## config.mk

```make
export PLATFORM = ihp-sg13g2
export DESIGN_NAME = inst_fetch_queue_flat
export DESIGN_NICKNAME = d
export VERILOG_FILES = /design/src/rtl/inst_fetch_queue_if.sv /design/src/rtl/inst_fetch_queue.sv /design/src/flat_wrapper.sv
export SDC_FILE = /design/constraint.sdc
export NUM_CORES = 1
export LEC_CHECK = 0
export BUFFER_PORTS_ARGS = -buffer_cell sg13g2_buf_2
export CORE_AREA = 25 25 225 278
export CTS_BUF_LIST = sg13g2_buf_4
export DETAILED_ROUTE_END_ITERATION = 7
export DIE_AREA = 0 0 250 303
export GPL_TIMING_DRIVEN = 1
export PLACE_DENSITY_LB_ADDON = 0.25
export SETUP_SLACK_MARGIN = 0.15
export SLEW_MARGIN = 30
export SYNTH_ARGS = -nofsm -noshare
export SYNTH_HDL_FRONTEND = slang
export SYNTH_SLANG_ARGS = --single-unit
```

## constraint.sdc

```tcl
create_clock -name CLK -period 1 [get_ports CLK]
set_clock_uncertainty 0.05 [all_clocks]
set_input_delay 0.15 -clock CLK [delete_from_list [all_inputs] [get_ports CLK]]
set_output_delay 0.15 -clock CLK [all_outputs]
set_load 0.05 [all_outputs]
```

## src/rtl/inst_fetch_queue_if.sv

```systemverilog
// Bus bundle between the instruction fetch queue and its environment:
// the PC generator (pc / pc_enable / flush), the synchronous instruction
// memory (imem_*) and the decode stage (inst_*).
//
// Decode handshake: inst_valid/inst/inst_pc are stable for the whole cycle.
// An entry transfers on a rising CLK edge where inst_valid && inst_ready are
// both high. inst_valid never depends on inst_ready. inst and inst_pc read as
// zero whenever inst_valid is low.
interface inst_fetch_queue_if #(
  parameter int INST_MEM_WIDTH = 2,
  parameter int INST_WIDTH     = 32
);
  logic [INST_MEM_WIDTH-1:0] pc;
  logic                      pc_enable;
  logic                      flush;
  logic                      imem_en;
  logic [INST_MEM_WIDTH-1:0] imem_addr;
  logic [INST_WIDTH-1:0]     imem_rdata;
  logic                      inst_valid;
  logic [INST_WIDTH-1:0]     inst;
  logic [INST_MEM_WIDTH-1:0] inst_pc;
  logic                      inst_ready;

  // Fetch-queue side.
  modport master (
    input  pc, flush, imem_rdata, inst_ready,
    output pc_enable, imem_en, imem_addr, inst_valid, inst, inst_pc
  );

  // Environment side: PC generator, instruction memory and decode.
  modport slave (
    output pc, flush, imem_rdata, inst_ready,
    input  pc_enable, imem_en, imem_addr, inst_valid, inst, inst_pc
  );
endinterface

```

## src/rtl/inst_fetch_queue.sv

```systemverilog
// Instruction fetch queue: issues one read per cycle to a 1-cycle-latency
// instruction memory while credit allows, buffers {instruction, pc} in a
// DEPTH-entry FIFO and presents the head to decode. flush discards queued
// and in-flight reads.
// Optional macro IFQ_BYPASS_EN: returning data goes straight to decode when
// the FIFO is empty (1-cycle issue-to-valid), and a same-cycle pop counts as
// free space for issue.
module inst_fetch_queue #(
  parameter int INST_MEM_WIDTH = 2,
  parameter int INST_WIDTH     = 32,
  parameter int DEPTH          = 4
) (
  input logic                 CLK,
  input logic                 reset,
  inst_fetch_queue_if.master  bus
);

  localparam int IW = $clog2(DEPTH);
  localparam int PW = IW + 1;
  localparam logic [PW:0] DEPTH_W = (PW+1)'(DEPTH);

  logic [PW-1:0]             wr_ptr;
  logic [PW-1:0]             rd_ptr;
  logic                      inflight;
  logic [INST_MEM_WIDTH-1:0] inflight_pc;

  logic [INST_WIDTH-1:0]     mem_inst [DEPTH];
  logic [INST_MEM_WIDTH-1:0] mem_pc   [DEPTH];

  logic [PW-1:0]             occupancy;
  logic [PW:0]               used;
  logic                      empty;
  logic                      head_valid;
  logic [INST_WIDTH-1:0]     head_inst;
  logic [INST_MEM_WIDTH-1:0] head_pc;
  logic                      pop;
  logic                      pop_fifo;
  logic                      push;
  logic                      issue;

  assign occupancy = wr_ptr - rd_ptr;
  assign used      = {1'b0, occupancy} + {{PW{1'b0}}, inflight};
  assign empty     = (wr_ptr == rd_ptr);

`ifdef IFQ_BYPASS_EN
  logic bypass;
  assign bypass = empty && inflight && !bus.flush;

  // Head selection with bypass of returning read data, pop/push/issue control.
  always_comb begin
    head_valid = 1'b0;
    head_inst  = '0;
    head_pc    = '0;
    if (!empty && !bus.flush) begin
      head_valid = 1'b1;
      head_inst  = mem_inst[rd_ptr[IW-1:0]];
      head_pc    = mem_pc[rd_ptr[IW-1:0]];
    end else if (bypass) begin
      head_valid = 1'b1;
      head_inst  = bus.imem_rdata;
      head_pc    = inflight_pc;
    end
    pop      = head_valid && bus.inst_ready;
    // A bypassed pop consumes the in-flight read, not a FIFO slot.
    pop_fifo = pop && !empty;
    push     = inflight && !bus.flush && !(bypass && bus.inst_ready);
    issue    = !reset && !bus.flush && ((used - {{PW{1'b0}}, pop}) < DEPTH_W);
  end
`else
  logic full;
  assign full = (wr_ptr[IW-1:0] == rd_ptr[IW-1:0]) && (wr_ptr[IW] != rd_ptr[IW]);

  // Head from FIFO only, pop/push/issue control; freed space waits a cycle.
  always_comb begin
    head_valid = 1'b0;
    head_inst  = '0;
    head_pc    = '0;
    if (!empty && !bus.flush) begin
      head_valid = 1'b1;
      head_inst  = mem_inst[rd_ptr[IW-1:0]];
      head_pc    = mem_pc[rd_ptr[IW-1:0]];
    end
    pop      = head_valid && bus.inst_ready;
    pop_fifo = pop;
    push     = inflight && !bus.flush;
    issue    = !reset && !bus.flush && !full && (used < DEPTH_W);
  end
`endif

  // Drive the bus; during flush the PC generator loads its redirect target.
  always_comb begin
    bus.imem_en    = issue;
    bus.imem_addr  = bus.pc;
    bus.pc_enable  = !reset && (issue || bus.flush);
    bus.inst_valid = head_valid;
    bus.inst       = head_inst;
    bus.inst_pc    = head_pc;
  end

  // Pointer and in-flight tracking; flush beats push and pop.
  always_ff @(posedge CLK or posedge reset) begin
    if (reset) begin
      wr_ptr      <= '0;
      rd_ptr      <= '0;
      inflight    <= 1'b0;
      inflight_pc <= '0;
    end else begin
      inflight <= issue;
      if (issue) inflight_pc <= bus.pc;
      if (bus.flush) begin
        rd_ptr <= wr_ptr;
      end else begin
        if (push)     wr_ptr <= wr_ptr + 1'b1;
        if (pop_fifo) rd_ptr <= rd_ptr + 1'b1;
      end
    end
  end

  // FIFO storage; contents are only meaningful between rd_ptr and wr_ptr.
  always_ff @(posedge CLK) begin
    if (push && !reset) begin
      mem_inst[wr_ptr[IW-1:0]] <= bus.imem_rdata;
      mem_pc[wr_ptr[IW-1:0]]   <= inflight_pc;
    end
  end

endmodule

```

## src/flat_wrapper.sv

```systemverilog
// flat-port wrapper written by rule: the top's interface ports become plain ports
module inst_fetch_queue_flat 
#(
  parameter int INST_MEM_WIDTH = 2,
  parameter int INST_WIDTH     = 32,
  parameter int DEPTH          = 4
)
  (CLK, reset, bus_pc, bus_flush, bus_imem_rdata, bus_inst_ready, bus_pc_enable, bus_imem_en, bus_imem_addr, bus_inst_valid, bus_inst, bus_inst_pc);
  inst_fetch_queue_if #(.INST_MEM_WIDTH(INST_MEM_WIDTH), .INST_WIDTH(INST_WIDTH)) bus_i ();
  input logic CLK;
  input logic reset;
  input wire logic [$bits(bus_i.pc)-1:0] bus_pc;
  input wire logic [$bits(bus_i.flush)-1:0] bus_flush;
  input wire logic [$bits(bus_i.imem_rdata)-1:0] bus_imem_rdata;
  input wire logic [$bits(bus_i.inst_ready)-1:0] bus_inst_ready;
  output wire logic [$bits(bus_i.pc_enable)-1:0] bus_pc_enable;
  output wire logic [$bits(bus_i.imem_en)-1:0] bus_imem_en;
  output wire logic [$bits(bus_i.imem_addr)-1:0] bus_imem_addr;
  output wire logic [$bits(bus_i.inst_valid)-1:0] bus_inst_valid;
  output wire logic [$bits(bus_i.inst)-1:0] bus_inst;
  output wire logic [$bits(bus_i.inst_pc)-1:0] bus_inst_pc;
  assign bus_i.pc = bus_pc;
  assign bus_i.flush = bus_flush;
  assign bus_i.imem_rdata = bus_imem_rdata;
  assign bus_i.inst_ready = bus_inst_ready;
  assign bus_pc_enable = bus_i.pc_enable;
  assign bus_imem_en = bus_i.imem_en;
  assign bus_imem_addr = bus_i.imem_addr;
  assign bus_inst_valid = bus_i.inst_valid;
  assign bus_inst = bus_i.inst;
  assign bus_inst_pc = bus_i.inst_pc;
  inst_fetch_queue #(.INST_MEM_WIDTH(INST_MEM_WIDTH), .INST_WIDTH(INST_WIDTH), .DEPTH(DEPTH)) u_core (.CLK(CLK), .reset(reset), .bus(bus_i));
endmodule
```

## ihp-sg13g2_excerpts/config.mk

```make
# Some lines of ihp-sg13g2/config.mk
# The design's config.mk overrides what is set with ?=.
export DONT_USE_CELLS += \
sg13g2_lgcp_1 \
sg13g2_sighold \
sg13g2_slgcp_1 \
sg13g2_dfrbp_2
export IO_PLACER_V ?= Metal2
export IO_PLACER_H ?= Metal3
export CORE_MARGIN ?= 17.5
export PLACE_DENSITY ?= 0.65
export MIN_ROUTING_LAYER    ?= Metal2
export MAX_ROUTING_LAYER    ?= Metal5
```

## ihp-sg13g2_excerpts/tech.lef

```lef
# Some lines of ihp-sg13g2/lef/sg13g2_tech.lef
LAYER Metal2
  TYPE ROUTING ;
  DIRECTION VERTICAL ;
  PITCH 0.48 ;
  WIDTH 0.20 ;
END Metal2
LAYER Metal3
  TYPE ROUTING ;
  DIRECTION HORIZONTAL ;
  PITCH 0.42 ;
  WIDTH 0.20 ;
END Metal3
LAYER Metal4
  TYPE ROUTING ;
  DIRECTION VERTICAL ;
  PITCH 0.48 ;
  WIDTH 0.20 ;
END Metal4
LAYER Metal5
  TYPE ROUTING ;
  DIRECTION HORIZONTAL ;
  PITCH 0.42 ;
  WIDTH 0.20 ;
END Metal5
# Some lines of ihp-sg13g2/lef/sg13g2_stdcell.lef
SITE CoreSite
  CLASS CORE ;
  SIZE 0.48 BY 3.78 ;
END CoreSite
```

## ihp-sg13g2_excerpts/setRC.tcl

```tcl
# Some lines of ihp-sg13g2/setRC.tcl
# kohm/um and pF/um, for estimates until the routed wires are extracted.
set_layer_rc -layer Metal2 -resistance 2.53519E-03 -capacitance 1.69121E-04
set_layer_rc -layer Metal3 -resistance 1.54329E-03 -capacitance 1.82832E-04
set_layer_rc -layer Metal4 -resistance 6.31424E-04 -capacitance 1.66454E-04
set_layer_rc -layer Metal5 -resistance 6.84051E-04 -capacitance 8.57431E-05
set_wire_rc -signal -resistance 2.07259E-03 -capacitance 1.73072E-04
set_wire_rc -clock -resistance 2.48603E-03 -capacitance 1.44812E-04
```

## ihp-sg13g2_excerpts/cells.lib

```liberty
/* Excerpt of the cell library that the flow read, with its values unchanged. It holds, for a
   selection of cell families, the type with the most total area after synthesis of the first run.
   It also covers part of the worst setup path after layout of the first run. Delay tables are given
   for some arcs of that path. Of an arc's conditions, only those that set its delay on the path are
   kept. Other cells, attributes and tables are omitted. */
/* ihp-sg13g2/lib/sg13g2_stdcell_typ_1p20V_25C.lib */
library (sg13g2_stdcell_typ_1p20V_25C) {
  delay_model : table_lookup;
  capacitive_load_unit (1,pf);
  leakage_power_unit : "1pW";
  time_unit : "1ns";
  voltage_unit : "1V";
  nom_temperature : 25;
  nom_voltage : 1.2;
  operating_conditions (sg13g2_stdcell_typ_1p20V_25C) {
    process : 1;
    temperature : 25;
    voltage : 1.2;
  }
  lu_table_template (TIMING_DELAY_7x7ds1) {
    variable_1 : input_net_transition;
    variable_2 : total_output_net_capacitance;
  }
  cell (sg13g2_and2_1) {
    area : 9.072;
    cell_leakage_power : 137.61;
    pin (X) {
      direction : "output";
      function : "(A*B)";
    }
    pin (A) {
      direction : "input";
      capacitance : 0.00254256;
    }
    pin (B) {
      direction : "input";
      capacitance : 0.00253612;
    }
  }
  cell (sg13g2_buf_1) {
    area : 7.2576;
    pin (X) {
      direction : "output";
      function : "A";
      timing () {
        related_pin : "A";
        timing_sense : positive_unate;
        timing_type : combinational;
        cell_fall (TIMING_DELAY_7x7ds1) {
          index_1 ("0.0186, 0.0966, 0.174, 0.3294, 0.6408, 1.263, 2.5074");
          index_2 ("0.001, 0.0234, 0.039, 0.0648, 0.108, 0.18, 0.3");
          values ( \
            "0.0526983, 0.107891, 0.142774, 0.200168, 0.296146, 0.455843, 0.722237", \
            "0.0854813, 0.142136, 0.177085, 0.234525, 0.330515, 0.491617, 0.756459", \
            "0.105421, 0.163464, 0.198522, 0.256115, 0.352066, 0.511884, 0.778005", \
            "0.132725, 0.194589, 0.229552, 0.287209, 0.383192, 0.54323, 0.809102", \
            "0.16867, 0.237272, 0.27227, 0.32979, 0.425438, 0.585066, 0.851331", \
            "0.212305, 0.292907, 0.329177, 0.387075, 0.482603, 0.641712, 0.908017", \
            "0.262584, 0.362418, 0.402889, 0.463657, 0.559591, 0.719389, 0.985341" \
          );
        }
      }
    }
    pin (A) {
      direction : "input";
      capacitance : 0.00226339;
    }
  }
  cell (sg13g2_buf_8) {
    area : 23.5872;
    cell_leakage_power : 692.69;
    pin (X) {
      direction : "output";
      function : "A";
    }
    pin (A) {
      direction : "input";
      capacitance : 0.00856578;
    }
  }
  cell (sg13g2_dfrbpq_1) {
    area : 48.9888;
    cell_leakage_power : 510.516;
    pin (Q) {
      direction : "output";
      function : "IQ";
    }
    pin (CLK) {
      direction : "input";
      capacitance : 0.00276968;
    }
    pin (D) {
      direction : "input";
      capacitance : 0.00141962;
    }
    pin (RESET_B) {
      direction : "input";
      capacitance : 0.00508666;
    }
    ff (IQ,IQN) {
      clear : "RESET_B'";
      clocked_on : "CLK";
      next_state : "D";
    }
  }
  cell (sg13g2_mux2_1) {
    area : 18.144;
    cell_leakage_power : 246.339;
    pin (X) {
      direction : "output";
      function : "(!S*A0)+(S*A1)";
    }
    pin (A0) {
      direction : "input";
      capacitance : 0.00278055;
    }
    pin (A1) {
      direction : "input";
      capacitance : 0.00288461;
    }
    pin (S) {
      direction : "input";
      capacitance : 0.00505031;
    }
  }
  cell (sg13g2_xnor2_1) {
    area : 14.5152;
    cell_leakage_power : 194.767;
    pin (Y) {
      direction : "output";
      function : "!(A^B)";
      timing () {
        related_pin : "B";
        timing_sense : positive_unate;
        timing_type : combinational;
        when : "A";
        cell_fall (TIMING_DELAY_7x7ds1) {
          index_1 ("0.0186, 0.0966, 0.174, 0.3294, 0.6408, 1.263, 2.5074");
          index_2 ("0.001, 0.0234, 0.039, 0.0648, 0.108, 0.18, 0.3");
          values ( \
            "0.0719399, 0.16319, 0.226812, 0.332832, 0.510714, 0.807499, 1.30246", \
            "0.103958, 0.197621, 0.261463, 0.36738, 0.544958, 0.841922, 1.3369", \
            "0.124748, 0.219568, 0.283388, 0.389361, 0.566959, 0.863857, 1.35867", \
            "0.154555, 0.252014, 0.315671, 0.421833, 0.598694, 0.895938, 1.39053", \
            "0.19492, 0.296388, 0.360298, 0.466335, 0.643191, 0.939194, 1.43381", \
            "0.244924, 0.354675, 0.419307, 0.524735, 0.701758, 0.997893, 1.49123", \
            "0.304219, 0.432399, 0.497355, 0.60497, 0.782212, 1.07803, 1.5721" \
          );
        }
      }
    }
    pin (A) {
      direction : "input";
      capacitance : 0.00562179;
    }
    pin (B) {
      direction : "input";
      capacitance : 0.00508831;
    }
  }
}
```

# The excerpt's cells in the synthesized netlist of the first run

Instances and area:

| library cell                  | number | area (µm²) |
|---|---|---|
| dfrbpq_1                      | 145    | 7103.4 |
| mux2_1                        | 138    | 2503.9 |
| buf_8                         | 15     | 353.8 |
| and2_1                        | 35     | 317.5 |
| xnor2_1                       | 7      | 101.6 |
| buf_1                         | 5      | 36.3 |
| types not in the excerpt (24) | 86     | 1912.4 |
| total                         | 431    | 12328.8 |

# Cell delays on the worst setup path of the routed design of the first run

Extracted parasitics: loads include the wires, and delays are computed at the effective capacitance, not at the whole load.

Kind: flip-flop to output port
Launch clock arrival: 0.4002 ns

Arcs:

| library cell | pins   | transitions | input wire delay (ns) | input transition (ns) | fanout | load capacitance (pF) | arc delay (ns) |
|---|---|---|---|---|---|---|---|
| dfrbpq_2     | CLK->Q | rise->fall  | 0.0000                | 0.0451                | 4      | 0.0188                | 0.2036 |
| xnor2_1      | B->Y   | fall->fall  | 0.0003                | 0.0415                | 2      | 0.0080                | 0.1100 |
| buf_1        | A->X   | fall->fall  | 0.0001                | 0.0660                | 1      | 0.0039                | 0.0799 |
| buf_2        | A->X   | fall->fall  | 0.0000                | 0.0237                | 1      | 0.0079                | 0.0727 |
| mux2_2       | S->X   | fall->rise  | 0.0001                | 0.0252                | 1      | 0.0119                | 0.1489 |
| inv_4        | A->Y   | rise->fall  | 0.0001                | 0.0448                | 2      | 0.0112                | 0.0287 |
| nor4_2       | D->Y   | fall->rise  | 0.0001                | 0.0187                | 1      | 0.0055                | 0.0894 |
| buf_2        | A->X   | rise->rise  | 0.0001                | 0.1093                | 2      | 0.0194                | 0.1261 |
| buf_8        | A->X   | rise->rise  | 0.0002                | 0.0519                | 1      | 0.0596                | 0.0941 |

Arrival time: 1.3566 ns
Data required time: 0.8000 ns
Path slack: -0.5566 ns

==> results of run 1 <==
==> report_power, final <==
group          switching, mW  internal, mW  total [mW]
clock network           1.57          1.83        3.40
registers              0.857          11.3        12.1
logic                   3.33          5.67        9.00
total                   5.76          18.8        24.5
==> path summary, 6_finish.rpt <==
kind | cells past startpoint | startpoint | to
max | 8 | u_core.wr_ptr[1] | bus_imem_en
min | 4 | bus_flush | u_core.wr_ptr[0]
max reg2reg | 9 | u_core.wr_ptr[1] | u_core.inflight_pc[0]
min reg2reg | 1 | u_core.mem_inst[2][25] | u_core.mem_inst[2][25]
max in group asynchronous | 4 | reset | u_core.inflight_pc[1]
min in group asynchronous | 4 | reset | u_core.wr_ptr[1]
==> area by class of cell <==
type | count | share of cell area (%)
timing repair buffer | 216 | 22.45
tie | 136 | 5.625
inverter | 4 | 0.2378
clock buffer | 49 | 4.053
clock inverter | 15 | 0.4653
sequential | 145 | 40.52
multi-input combinational | 247 | 26.65
==> layout by cell type (no fill, tap or decap), drive strengths merged, types with 3 or more instances in the layout <==
| cell | count |
|---|---|
| and2 | 35 |
| buf | 230 |
| dfrbpq | 145 |
| dlygate4sd3 | 35 |
| inv | 19 |
| mux2 | 139 |
| mux4 | 34 |
| nand2 | 6 |
| nand2b | 3 |
| nand3b | 3 |
| nor2b | 4 |
| o21ai | 4 |
| tiehi | 136 |
| xnor2 | 7 |
==> per-layer routing <==
metal | up-vias | wire length [um] | global-route usage [%] | part of all wire [%]
Metal1 | 2333 | - | - | -
Metal3 | 18 | 10060 | 6.724 | 42
Metal5 | - | 0 | 0 | 0
Metal4 | 0 | 50 | 0 | 0.21
Metal2 | 1893 | 14120 | 11.22 | 58
==> flip-flops by register name, summed over array words and instances (netlist names) <==
name and flops:
u_core.rd_ptr 3, u_core.inflight_pc 2, u_core.mem_pc 8, u_core.wr_ptr 3, u_core.mem_inst 128, u_core.inflight 1
==> cell families (layout without fill, tap and decap cells) <==
logic type / after synthesis / count (layout) / share of synthesized area, %
mux: 173 / 173 / 30.98
flops: 145 / 145 / 57.62
simple gates: 60 / 60 / 4.753
buf+inv: 38 / 284 / 5.166
xor+xnor: 9 / 9 / 1.060
compound gates: 5 / 5 / 0.3679
other cells: 1 / 136 / 0.05887
==> through the flow <==
step / area (um2) / std cells / setup TNS, ns
global placement: 14740 / 685 / -29.98
CTS: 17420 / 806 / -47.48
detailed placement: 14750 / 686 / -40.88
floorplan: 13720 / 566 / -6.675
global route: 17550 / 812 / -60.90
finish: 17550 / 812 / -45.83
==> critical path, delay by kind of cell, from the launching register on <==
| family | cells | cell delay [ns] |
|---|---|---|
| buffers and inverters | 5 | 0.40 |
| muxes | 1 | 0.15 |
| xor gates and xnor gates | 1 | 0.11 |
| and+or+nand+nor | 1 | 0.09 |
| DFF | 1 | 0.20 |
==> what timing repair did <==
action,4_1_cts,5_1_grt
gates resized for setup,129,13
endpoints found under the hold margin,132,0
setup endpoints to repair,180,180
pin swaps,10,5
hold buffers,35,0
setup buffers,21,6
==> impl_metrics.toml, run 1 <==
[run]
maxCapViolCount = 0

[layout]
fin_nets = 837
antenna_cells = 0
fill_cells = 3075
finish.utilization_pct = 35.31
final-seq-area_mm2 = 0.007111
areaGrowthSynthToFinish_pct = 42.33
multiInputGateArea_mm2 = 0.004676
drive_gt1_share_pct = 30.67

[synthesis]
synth_top_cell_area_share_pct = 57.62
ys.flop_type = "dfrbpq_1"
yosysTopAreaCell = "dfrbpq_1"
synth_commonest_cells = "dfrbpq_1 (145), mux2_1 (138), and2_1 (35)"
yosysMostFrequentCell = "dfrbpq_1"
synthCells = 431
post_synth.cell_area_avg_um2 = 28.61
ys_ff_latch = 145
synth_seq_area_share_pct = 57.62
synth_cell_types = 30
synth_warnings = 1
synth_area_mm2 = 0.01233
ys_top_cells_by_area = "dfrbpq_1 (58%), mux2_1 (20%), mux4_1 (11%), buf_8 (2.9%), and2_1 (2.6%)"

[critical_path]
cpMaxStageDelayCell = "dfrbpq_2"
path_cells = "xnor2_1 -> buf_1 -> buf_2 -> mux2_2 -> inv_4 -> nor4_2 -> buf_2 -> buf_8"
arrival_ns = 1.36
cp-end-kind = "output pin"
critPathMaxStageDelay_ns = 0.20
crit_type = "register to output pin"
r2r_setup_slack_ns = -0.26
cp_max_fo = 4
cp_data_required_time_ns = 0.80
start_kind = "register"
crit_top_cell = "buf_2"

[clocking]
cts_buffers = 49
clock_latency_ns = 0.40
cts-htree-levels = 5
root_buffer = "buf_4"
cts_tree = "done"
clk_pin_slew_ns = 0.05
clockBufferDepth = 3
numClockSinks = 145

[timing]
timing.final.crit_share_pct = 155.7
drv_fanout = 1
fmax_ghz = 0.6424
rsz0062_at_grt = "true"
fin_hold_ws_ns = 0.04411
slew-limit-headroom_pct = 93.55
setup_viol = 179
min_period_ns = 1.557
hold_violations = 0
fin_ws_ns = -0.5566
slew_violations = 0
tightest_slew_ns = 0.1617

[routing]
antenna_left = 0
wl_um = 24240
drtIter0Drc = 186
routedWlPerCell_um = 29.85
dr.pass1.iters = 4
post-route-drc-count = 0
vias_per_cell = 5.227
dr_total_vias = 4244

[die]
tapCellCount = 0
dieArea_mm2 = 0.07575
die_h_um = 303
io_pins = 77
core_area_mm2 = 0.04970
rows = 66
start_util_pct = 24.81
die_w_um = 250

[global_route]
grt_max_degree = 17
grt_pass1_vias = 4989
antenna_found_initial = 0
grt_overflow = 0
grt_pass1_wl_um = 37220
grt_use_total_pct = 4.381

[power]
p_leak_nw = 2164
power.density_mw_per_mm2 = 1399
power_mw = 24.54
max-vdd-ir-drop_mv = 18.55

[worst_hold_path]
min_path_type = "input pin to register"

[placement]
dp_slack_ns = -0.5933
placement.io_buffers = 76
finalWeightedCongestion = 0.4975
dp_hpwl_um = 17970

[run_status]
violations = "fanout limit, setup timing"
status = "finished with violations"
No activity file was read; power rests on OpenSTA's default activity.
==> inputs of run 2 (changes only) <==
Settings changed: BUFFER_PORTS_ARGS -buffer_cell sg13g2_buf_2 to -buffer_cell sg13g2_buf_4.
==> impl_metrics.toml, run 2 (synthesized netlist as in run 1, its figures left out) <==
[clocking]
cts-htree-levels = 5
clk_pin_slew_ns = 0.04
ctsHoldBuffers = 35
clock_latency_ns = 0.39
clockBufferDepth = 3
numClockSinks = 145
root_buffer = "buf_4"
cts_tree = "done"
cts_buffers = 49

[die]
die_h_um = 303
rows = 66
core_area_mm2 = 0.04970
io_pins = 77
start_util_pct = 24.81
die_w_um = 250
dieArea_mm2 = 0.07575
tapCellCount = 0

[routing]
wl_metal3_um = 10240
drtIter0Drc = 128
vias_per_cell = 5.264
dr.pass1.iters = 4
antenna_left = 0
wl_metal4_um = 183
wl_metal2_um = 14600
wl_um = 25020
routedWlPerCell_um = 31.28
post-route-drc-count = 0
dr_total_vias = 4211

[worst_hold_path]
min_path_type = "input pin to register"

[timing]
fmax_ghz = 0.6376
slew_violations = 0
drv_fanout = 1
hold_violations = 0
rsz0062_at_grt = "true"
tightest_slew_ns = 0.1781
min_period_ns = 1.568
timing.final.crit_share_pct = 156.8
slew-limit-headroom_pct = 92.90
fin_hold_ws_ns = 0.01311
setup_viol = 179
fin_setup_tns_ns = -39.04
fin_ws_ns = -0.5684

[placement]
placement.io_buffers = 76
dp_hpwl_um = 18380
dp_slack_ns = -0.3013
finalWeightedCongestion = 0.5022

[layout]
fin_nets = 825
fill_cells = 3079
final-seq-area_mm2 = 0.007111
multiInputGateArea_mm2 = 0.004685
antenna_cells = 0
drive_gt1_share_pct = 30.50
largest_reg_flops = 128
layout_commonest_cell = "dfrbpq_1"
final_cell_mix = "dfrbpq_1 (141), mux2_1 (138), tiehi (136)"
areaGrowthSynthToFinish_pct = 41.59

[critical_path]
cp_max_fo = 8
start_kind = "register"
cp_data_required_time_ns = 0.80
crit_type = "register to output pin"
r2r_setup_slack_ns = -0.27
cp-end-kind = "output pin"
arrival_ns = 1.37

[global_route]
antenna_found_initial = 0
grt_pass1_wl_um = 37730
grt_use_total_pct = 4.474
grt_overflow = 0
grt_max_degree = 17
grt_pass1_vias = 4832

[power]
power.density_mw_per_mm2 = 1390
max-vdd-ir-drop_mv = 16.22
p_leak_nw = 2165

[run_status]
status = "finished with violations"
violations = "fanout limit, setup timing"

[run]
maxCapViolCount = 0
==> run 2: critical path, stage by stage (launching register included) <==
cell      delay (ns)
dfrbpq_2        0.20
xnor2_1         0.12
and4_1          0.13
nor2_2          0.12
buf_8           0.13
buf_16          0.08
and2_2          0.11
buf_8           0.09
==> run 2: layer usage <==
| metal | GRT usage, % | vias to the layer above | part of all wire [%] |
|---|---|---|---|
| Metal5 | 0 | - | 0 |
| Metal4 | 0 | 0 | 0.73 |
| Metal3 | 6.724 | 19 | 41 |
| Metal2 | 11.63 | 1883 | 58 |
| Metal1 | - | 2309 | - |
==> run 2: where the power goes <==
group	switching, mW	total, mW	internal (mW)
combinational	3.28	8.70	5.42
clock	1.59	3.43	1.83
sequential	0.863	12.1	11.3
total	5.73	24.3	18.5
==> run 2: final timing paths <==
| path | start | end | cells after the start |
|---|---|---|---|
| max | u_core.rd_ptr[1] | bus_inst[7] | 7 |
| min | bus_flush | u_core.wr_ptr[0] | 4 |
| max reg2reg | u_core.rd_ptr[1] | u_core.inflight_pc[0] | 8 |
| min reg2reg | u_core.mem_inst[1][9] | u_core.mem_inst[1][9] | 1 |
| max in group asynchronous | reset | u_core.inflight_pc[0] | 3 |
| min in group asynchronous | reset | u_core.wr_ptr[1] | 3 |
==> run 2: layout make-up <==
| cell class | instances | share of cell area (%) |
|---|---|---|
| Clock buffer | 49 | 4.074 |
| Clock inverter | 15 | 0.4677 |
| Inverter | 4 | 0.2391 |
| Multi-Input combinational cell | 247 | 26.84 |
| Sequential cell | 145 | 40.73 |
| Tie cell | 136 | 5.654 |
| Timing Repair Buffer | 204 | 21.99 |
==> run 2: repair_timing <==
| item | CTS | global route |
|---|---|---|
| endpoints found under the hold margin | 133 | 2 |
| gates resized for setup | 69 | 23 |
| endpoints found under the setup margin | 180 | 180 |
| pin swaps | 8 | 11 |
| setup buffers | 12 | 11 |
==> run 2: metrics by stage <==
step,utilization [%],instance area [um2],total power [mW],instances
3_3_place_gp,30.24,15030,19.63,678
5_1_grt,35.13,17460,25.50,800
4_1_cts,34.50,17150,24.40,789
2_1_floorplan,-,13720,17.60,566
3_5_place_dp,30.24,15030,19.82,678
6_report,35.13,17460,24.27,800
==> inputs of run 3 (changes only) <==
--- a/config.mk
+++ b/config.mk
@@ -7,4 +7,5 @@
 export LEC_CHECK = 0
 export BUFFER_PORTS_ARGS = -buffer_cell sg13g2_buf_4
+export CAP_MARGIN = 20
 export CORE_AREA = 25 25 225 278
 export CTS_BUF_LIST = sg13g2_buf_4
@@ -12,5 +13,4 @@
 export DIE_AREA = 0 0 250 303
 export GPL_TIMING_DRIVEN = 1
-export PLACE_DENSITY_LB_ADDON = 0.25
 export SETUP_SLACK_MARGIN = 0.15
 export SLEW_MARGIN = 30
==> constraint.sdc (replaced) <==
create_clock -name CLK -period 1 [get_ports CLK]
set_clock_uncertainty 0.05 [all_clocks]
set_input_delay 0.15 -clock CLK [delete_from_list [all_inputs] [get_ports CLK]]
set_output_delay 0.15 -clock CLK [all_outputs]
set_load 0.02 [all_outputs]
==> impl_metrics.toml, run 3 (synthesized netlist as in run 1, its figures left out) <==
[routing]
wl_metal3_um = 9900
drtIter0Drc = 133
wl_metal2_um = 13350
dr.pass1.iters = 4
routedWlPerCell_um = 29.58
dr_total_vias = 4131
wl_um = 23250
wl_metal4_um = 3
vias_per_cell = 5.256
post-route-drc-count = 0
antenna_left = 0

[global_route]
grt_pass1_vias = 4767
grt_pass1_wl_um = 35100
grt_max_degree = 17
grt_use_total_pct = 4.171
antenna_found_initial = 0
grt_overflow = 0

[power]
pwr-share-clk_pct = 14.9
max-vdd-ir-drop_mv = 17.35
p_leak_nw = 2185
switching_power_mw = 4.850
power.internal_mw = 17.84
power.density_mw_per_mm2 = 1346
pwr-share-seq_pct = 53.5
swShare_pct = 21.37
power_frac_comb_pct = 31.6

[die]
start_util_pct = 24.81
die_w_um = 250
die_h_um = 303
core_area_mm2 = 0.04970
tapCellCount = 0
dieArea_mm2 = 0.07575
rows = 66
io_pins = 77

[layout]
stdcell_count = 786
fin_nets = 811
layout_commonest_cell = "dfrbpq_1"
finish.utilization_pct = 33.93
drive_gt1_share_pct = 29.77
largest_reg_flops = 128
fill_cells = 3114
areaGrowthSynthToFinish_pct = 36.76
final-seq-area_mm2 = 0.007109
antenna_cells = 0
final_cell_mix = "dfrbpq_1 (142), mux2_1 (138), tiehi (136)"
multiInputGateArea_mm2 = 0.004670

[critical_path]
setup.worst_path.start = "u_core.rd_ptr[1]"
cpMaxStageDelayCell = "dfrbpq_2"
r2r_setup_slack_ns = -0.25
cp_data_required_time_ns = 0.80
arrival_ns = 1.33
path_cells = "buf_1 -> nor2b_1 -> a21oi_1 -> xnor2_1 -> nor4_2 -> buf_2 -> buf_4"
start_kind = "register"
critPathMaxStageDelay_ns = 0.21
crit_type = "register to output pin"
r2r_start = "u_core.rd_ptr[1]"
cp_max_fo = 4
cp-end-kind = "output pin"

[timing]
fin_ws_ns = -0.5331
min_period_ns = 1.533
rsz0062_at_grt = "true"
slew_violations = 0
tightest_slew_ns = 0.1910
fmax_ghz = 0.6523
hold_violations = 0
timing.final.crit_share_pct = 153.3
slew-limit-headroom_pct = 92.38
fin_setup_tns_ns = -25.36
setup_viol = 178
drv_fanout = 1

[clocking]
numClockSinks = 145
clk_pin_slew_ns = 0.04
clockBufferDepth = 3
root_buffer = "buf_4"
clock_latency_ns = 0.39
cts_buffers = 49
cts-htree-levels = 5
cts_tree = "done"

[run_status]
violations = "fanout limit, setup timing"
status = "finished with violations"

[worst_hold_path]
min_path_type = "input pin to register"
hold_path.startpoint = "bus_flush"

[placement]
finalWeightedCongestion = 0.4862
dp_cells = 677
dp_hpwl_um = 17230
placement.io_buffers = 76

[run]
maxCapViolCount = 0
-- run 3: changes by cell type in the layout (fill, tap and decap cells not counted), sizes merged --
cell  change
buf      -14
-- run 3: worst paths after layout --
kind / end / cells past startpoint
worst max register to register: u_core.inflight_pc[1] / 8
worst min register to register: u_core.mem_inst[1][17] / 1
worst max-delay path: bus_imem_en / 7
worst min-delay path: u_core.rd_ptr[1] / 4
max in group asynchronous: u_core.inflight_pc[1] / 4
min in group asynchronous: u_core.rd_ptr[1] / 4
-- run 3: worst max-delay path: cells and delay by family, from the launching register on --
kind,cells,cell delay [ns]
compound gates,1,0.06
simple gates,2,0.25
xor+xnor,1,0.13
buf+inv,3,0.30
flops,1,0.21
-- run 3: what timing repair did --
| item | in CTS | in global routing |
|---|---|---|
| hold buffers | 35 | 0 |
| pin swaps | 3 | 2 |
| endpoints found under the hold margin | 133 | 0 |
| gates resized for setup | 22 | 9 |
| setup buffers | 9 | 1 |
| cloned | 0 | 0 |
| setup endpoints to repair | 179 | 179 |
-- run 3: per-layer routing --
metal   up-vias  global-route usage [%]  part of all wire (%)
Metal4        0                       0                 0.013
Metal1     2281                       -                     -
Metal5        -                       0                     0
Metal2     1846                   10.53                    57
Metal3        4                   6.525                    43
-- run 3: metrics by stage --
stage / setup WS, ns / hold WS, ns / instance area, um2 / total power, mW
final: -0.5331 / 0.08063 / 16860 / 22.69
after global routing: -0.6717 / 0.03729 / 16860 / 23.82
after CTS: -0.5785 / 0.04326 / 16790 / 22.86
after detailed placement: -0.1971 / 0.2596 / 15100 / 19.19
after global placement: -0.2009 / 0.2576 / 15100 / 19.12
after floorplan: -0.2109 / 0.2035 / 13700 / 16.92
-- run 3: cell type report --
class,count,area share [%]
Inverter,4,0.2367
Clock buffer,49,4.218
Timing Repair Buffer,190,19.35
Multi-Input combinational cell,247,27.70
Sequential cell,145,42.16
Clock inverter,15,0.4842
Tie cell,136,5.854
-- run 3: power groups by stage --
stage / combinational [mW] / sequential [mW] / clock (mW)
finish: 7.17 / 12.1 / 3.39
global route: 7.70 / 12.3 / 3.78
CTS: 7.23 / 12.2 / 3.47
detailed placement: 6.94 / 12.3 / 0
global placement: 6.91 / 12.2 / 0
floorplan: 5.02 / 11.9 / 0
